--- src/rtl/pu_cycle_sync_pkg.sv ---
// Shared definitions for the IO-to-control-unit cycle synchroniser.
// State encoding and default parameter values used across the block.
package pu_cycle_sync_pkg;

    typedef enum logic [1:0] {
        IDLE    = 2'd0,
        COLLECT = 2'd1,
        READY   = 2'd2
    } state_t;

    localparam int DEF_IO_COUNT  = 2;
    localparam int DEF_TIMEOUT   = 1024;
    localparam int DEF_CNT_WIDTH = 16;

endpackage

--- src/rtl/pu_cycle_sync_watchdog.sv ---
// Collection-window watchdog: counts window clocks, saturating at TIMEOUT.
// expired flags the clock on which the count reaches (or sits at) TIMEOUT.
module pu_cycle_sync_watchdog #(
    parameter int TIMEOUT       = 1024,
    parameter int TIMEOUT_WIDTH = $clog2(TIMEOUT + 1)
) (
    input  logic clk,
    input  logic rst,
    input  logic clr,
    input  logic run,
    output logic expired
);

    localparam logic [TIMEOUT_WIDTH-1:0] LIMIT = TIMEOUT_WIDTH'(TIMEOUT);
    localparam logic [TIMEOUT_WIDTH-1:0] LAST  = TIMEOUT_WIDTH'(TIMEOUT - 1);

    logic [TIMEOUT_WIDTH-1:0] count;

    // Window clock counter; clear wins over run, holds at LIMIT.
    always_ff @(posedge clk or posedge rst) begin
        if (rst) begin
            count <= '0;
        end else if (clr) begin
            count <= '0;
        end else if (run && (count != LIMIT)) begin
            count <= count + 1'b1;
        end
    end

    // Asserted when this clock brings the count to TIMEOUT.
    assign expired = run && (count >= LAST);

endmodule

--- src/rtl/pu_cycle_sync.sv ---
// Rendezvous generator for the microcode control unit.
// Optional macro PU_CYCLE_SYNC_FORCE_EN: watchdog expiry forces READY.
module pu_cycle_sync
    import pu_cycle_sync_pkg::*;
#(
    parameter int IO_COUNT      = DEF_IO_COUNT,
    parameter int TIMEOUT       = DEF_TIMEOUT,
    parameter int TIMEOUT_WIDTH = $clog2(TIMEOUT + 1),
    parameter int CNT_WIDTH     = DEF_CNT_WIDTH
) (
    input  logic                 clk,
    input  logic                 rst,
    input  logic                 enable,
    input  logic [IO_COUNT-1:0]  io_ready,
    input  logic [IO_COUNT-1:0]  io_mask,
    input  logic                 cycle,
    output logic                 rendezvous,
    output logic [IO_COUNT-1:0]  pending,
    output logic                 waiting,
    output logic [CNT_WIDTH-1:0] cycle_count,
    output logic                 timeout
);

    state_t              state;
    logic                cycle_d;
    logic                cycle_rise;
    logic                all_done;
    logic                force_ready;
    logic [IO_COUNT-1:0] masked;
    logic                wd_clr;
    logic                wd_run;
    logic                wd_expired;

    assign cycle_rise = cycle & ~cycle_d;
    assign masked     = io_ready & io_mask;
    assign all_done   = ((pending | io_ready) & io_mask) == io_mask;

    // Watchdog only runs on a COLLECT clock that does not open a new window.
    assign wd_clr = ~enable | (cycle_rise & (state != IDLE));
    assign wd_run = enable & (state == COLLECT) & ~cycle_rise;

`ifdef PU_CYCLE_SYNC_FORCE_EN
    assign force_ready = wd_expired;
`else
    assign force_ready = 1'b0;
`endif

    pu_cycle_sync_watchdog #(
        .TIMEOUT       (TIMEOUT),
        .TIMEOUT_WIDTH (TIMEOUT_WIDTH)
    ) u_watchdog (
        .clk     (clk),
        .rst     (rst),
        .clr     (wd_clr),
        .run     (wd_run),
        .expired (wd_expired)
    );

    // Window FSM with registered outputs; disable beats cycle rise.
    always_ff @(posedge clk or posedge rst) begin
        if (rst) begin
            state       <= IDLE;
            cycle_d     <= 1'b0;
            rendezvous  <= 1'b0;
            pending     <= '0;
            waiting     <= 1'b0;
            cycle_count <= '0;
            timeout     <= 1'b0;
        end else begin
            cycle_d <= cycle;
            if (!enable) begin
                state      <= IDLE;
                rendezvous <= 1'b0;
                pending    <= '0;
                waiting    <= 1'b0;
                timeout    <= 1'b0;
            end else if (cycle_rise && (state != IDLE)) begin
                state       <= COLLECT;
                waiting     <= 1'b1;
                rendezvous  <= 1'b0;
                pending     <= masked;
                cycle_count <= cycle_count + 1'b1;
            end else begin
                unique case (state)
                    IDLE: begin
                        state      <= COLLECT;
                        waiting    <= 1'b1;
                        rendezvous <= 1'b0;
                    end
                    COLLECT: begin
                        pending <= pending | masked;
                        if (wd_expired) begin
                            timeout <= 1'b1;
                        end
                        if (all_done || force_ready) begin
                            state      <= READY;
                            waiting    <= 1'b0;
                            rendezvous <= 1'b1;
                        end
                    end
                    READY: begin
                        rendezvous <= 1'b1;
                        waiting    <= 1'b0;
                    end
                    default: begin
                        state      <= IDLE;
                        rendezvous <= 1'b0;
                        waiting    <= 1'b0;
                        pending    <= '0;
                    end
                endcase
            end
        end
    end

endmodule

--- config.mk ---
export PLATFORM = ihp-sg13g2
export DESIGN_NAME = pu_cycle_sync
export DESIGN_NICKNAME = d
export VERILOG_FILES = /design/src/rtl/pu_cycle_sync_pkg.sv /design/src/rtl/pu_cycle_sync_watchdog.sv /design/src/rtl/pu_cycle_sync.sv
export SDC_FILE = /design/constraint.sdc
export NUM_CORES = 1
export LEC_CHECK = 0
export BUFFER_PORTS_ARGS = -buffer_cell sg13g2_buf_2
export CAP_MARGIN = 20
export CORE_MARGIN = 20
export CORE_UTILIZATION = 25
export CTS_CLUSTER_SIZE = 7
export DETAILED_ROUTE_END_ITERATION = 16
export PLACE_DENSITY_LB_ADDON = 0.05
export SLEW_MARGIN = 20
export SYNTH_ARGS = -nofsm -noshare
export SYNTH_HDL_FRONTEND = slang
export SYNTH_SLANG_ARGS = --single-unit
--- constraint.sdc ---
create_clock -name clk -period 1.07 [get_ports clk]
set_input_delay 0.0535 -clock clk [delete_from_list [all_inputs] [get_ports clk]]
set_output_delay 0.0535 -clock clk [all_outputs]
set_load 0.01 [all_outputs]
==> impl_results.md <==
* WL/cell at about 24 um
* Critical path capture point type: register
* HP Class: in2reg
* Share of layout cells above drive strength 1 at 19.4%
* First-pass GRT wire length at 9510 um
* Fin nets at 258
* Most frequent cells in the layout: dfrbpq_1 (35), buf_2 (33), buf_1 (32), nor2_1 (22)
* IO Pins at 29
* Final period utilization at 96.9%
* CP Max Fanout at 7
* Max-fanout violation count at 0
* Initial drt markers at 51
* Clock share of power at 22.5%
* Worst Reg-to-Reg Cells at 5
* Sw Share at 19.0%
* Yosys reg bits at 35
* Setup slack after placement at 0.0196 ns
* YS warnings at 1
* Slew at the pin closest to its max-slew limit at 0.245 ns
* Synth unique cells at 24
* Die width at ~150 um
* Worst skew pair latency at 0.23 ns
* Worst Path Arrival at 1.14 ns
* TritonCTS buffer count at 9
* Worst Path Required at 1.18 ns
* CTS Root Cell: buf_4
* Seq pwr share at 65.6%
* Critical path buffer and inverter count at 1
* Routed WL at around 6000 um
* HP Start: io_mask[1]
* RD Place Congestion at 0.503
* Chip height at 152 um
* Synth-to-layout area growth at 22.9%
* FMAX at approximately 960 MHz
* Metal4 WL at 35 um
* Metal3 wire len at 2570 um
* Clock Path Buffers at 2
* Post-synthesis sequential area ratio at 54.5%
* Final clock skew at 0.00393 ns
* Total Routing Usage GR at 3.71%
* Logic gate share of total power at 11.9%
* Status: finished clean
* FF-to-FF setup slack at 0.03 ns
* Inserted Diodes at 0
* Cells on Worst Hold Path at 3
* Worst flop-to-flop path startpoint: cycle_count[1]$_DFFE_PP0P_
* Final setup viols at 0
* Placed wire-length estimate at approximately 4600 um
* CP Class: reg2reg
* Crit path from: cycle_count[1]$_DFFE_PP0P_
* Mapped cell area at 0.00314 mm2
* Post-route ant nets at 0
* Clock sinks at 35
* CP cell instances: nand4_1 > nor4_2 > buf_2 > nand4_1 > xnor2_1
* Die area at about 0.023 mm2
* Core ar. at ~0.012 mm2
* Pins Over Slew Limit at 0
* TritonCTS clock tree: done
* Crit path launch type: register
* Setup TNS at 0 ns
* Syn nets at 181
* Critical-path top delay cell: dfrbpq_1
* Switch Pwr at approximately 0.56 mW
* Critical path's most frequent cell: nand4_1
* Via count at 1400
* Vias in the first global route at between 1500 and 2000
* P_leak at just over 500 nW
* Tapcells at 0
* WL Metal2 at 3420 um
* Commonest non-fill, non-tap cell in the layout: dfrbpq_1
* Final hold viol count at 0
* Worst path top cell family by delay: simple AND/OR/NAND/NOR gates
* Largest net degree at the start of global routing at 9
* PnR worst setup slack at 0.0335 ns
* Gate Count Post-Synth at 173
* Synth Area per Inst at 18.2 um2
* DRC viols at 0
* PortBufs at 28
* Core Rows at 28
* Initial antenna violation count at 0
* Max_slew headroom at 90.2%
* CTS clk-pin slew, worst paths at 0.04 ns
* R2r endpoint: cycle_count[8]$_DFFE_PP0P_
* P_int at around 2.4 mW
* Initial Utilization at a little over a quarter
* Vias per cell at 5.53
* Tmin final at 1.04 ns
* Worst hold endpoint: pending[1]$_DFFE_PP0P_
* RSZ-0062 raised after global routing: yes
* Detailed Routing Iterations Pass 1 at 4
* Gr ovfl total at 0
* PD cells at 758 mW/mm2
* Max_cap viols at 0
* CP max stage delay at 0.19 ns
* H-tree depth at 3
* Maximum vdd drop at approximately 7200 uV
## flip-flops by register name, indices dropped and copies added, names as in the netlist
name              flops
state                 2
waiting               1
u_watchdog.count     11
rendezvous            1
timeout               1
cycle_d               1
pending               2
cycle_count          16
## metal layers
layer | GRT usage (%) | vias up | share of wire, %
Metal3 | 6.13 | 12 | 43
Metal1 | - | 779 | -
Metal4 | 0 | 0 | 0.58
Metal2 | 9.02 | 609 | 57
Metal5 | 0 | - | 0
## cells by family (layout without fill, tap and decap cells)
group | after synthesis | after routing | synth area share [%]
flops | 35 | 35 | 54.5
mux | 4 | 4 | 2.31
compound gates | 19 | 19 | 5.88
simple gates | 78 | 78 | 22.8
xor+xnor | 22 | 22 | 10.2
buf+inv | 15 | 95 | 4.33
## tightest hold or removal path: stages
cell,delay [ns]
buf_2,0.06
nand3_1,0.04
a21oi_1,0.05
## cells in the mapped netlist
cell,count,area (um2)
and3_1,3,38.1
dfrbpq_1,35,1710
buf_8,2,47.2
buf_4,2,29.0
inv_1,11,59.9
nor4_1,3,32.7
a22oi_1,1,10.8
nor2b_1,3,27.2
xnor2_1,16,232
a21o_1,3,38.1
nor2_1,23,167
mux2_1,4,72.6
nor4_2,1,21.8
and4_1,2,29.0
nor3_1,5,45.4
nand2_1,8,58.1
a21oi_1,9,81.6
nand3_1,10,90.7
xor2_1,6,87.1
o21ai_1,6,54.4
nor2b_2,1,12.7
nand4_1,12,131
nand2b_1,3,27.2
and2_1,4,36.3
## worst max-delay path by stage
| stage | end | slack (ns) | cells past startpoint |
|---|---|---|---|
| after global placement | cycle_count[8]$_DFFE_PP0P_ | 0.04 | 5 |
| final | cycle_count[8]$_DFFE_PP0P_ | 0.03 | 5 |
| after global routing | cycle_count[8]$_DFFE_PP0P_ | -0.04 | 5 |
| after floorplan | cycle_count[8]$_DFFE_PP0P_ | 0.03 | 5 |
| after CTS | cycle_count[8]$_DFFE_PP0P_ | 0.01 | 5 |
| after detailed placement | cycle_count[8]$_DFFE_PP0P_ | 0.02 | 5 |
## power by group through the flow
stage / Combinational [mW] / Clock (mW) / Sequential [mW]
3_5_place_dp: 0.336 / 0 / 1.94
6_report: 0.350 / 0.658 / 1.92
4_1_cts: 0.340 / 0.685 / 1.92
2_1_floorplan: 0.128 / 0 / 1.98
5_1_grt: 0.386 / 0.739 / 1.93
3_3_place_gp: 0.333 / 0 / 1.94
## stage by stage
| step | util [%] | instance area [um2] | hold WS [ns] | instances | total power, mW |
|---|---|---|---|---|---|
| floorplan | - | 3140 | 0.0857 | 173 | 2.11 |
| global route | 32.6 | 3860 | 0.000787 | 253 | 3.05 |
| global placement | 30.6 | 3620 | 0.166 | 233 | 2.27 |
| CTS | 32.1 | 3800 | 0.00348 | 248 | 2.95 |
| detailed placement | 30.6 | 3620 | 0.168 | 233 | 2.28 |
| finish | 32.6 | 3860 | 0.0194 | 253 | 2.93 |
## area by class of cell
cell class,instances,area (um2)
fillers,799,7970
multi-input cells,123,1300
clock buffers,9,131
clock inverters,5,27.2
inverters,11,59.9
repair buffers,70,626
flip-flops and latches,35,1710
## timing repair
action                                  CTS  global route
hold buffers                              1             1
gates resized for setup                   0             5
setup buffers                             0             4
endpoints found under the setup margin    0            10
hold endpoints to repair                  1             1
Power figures use the tool's default switching activity.
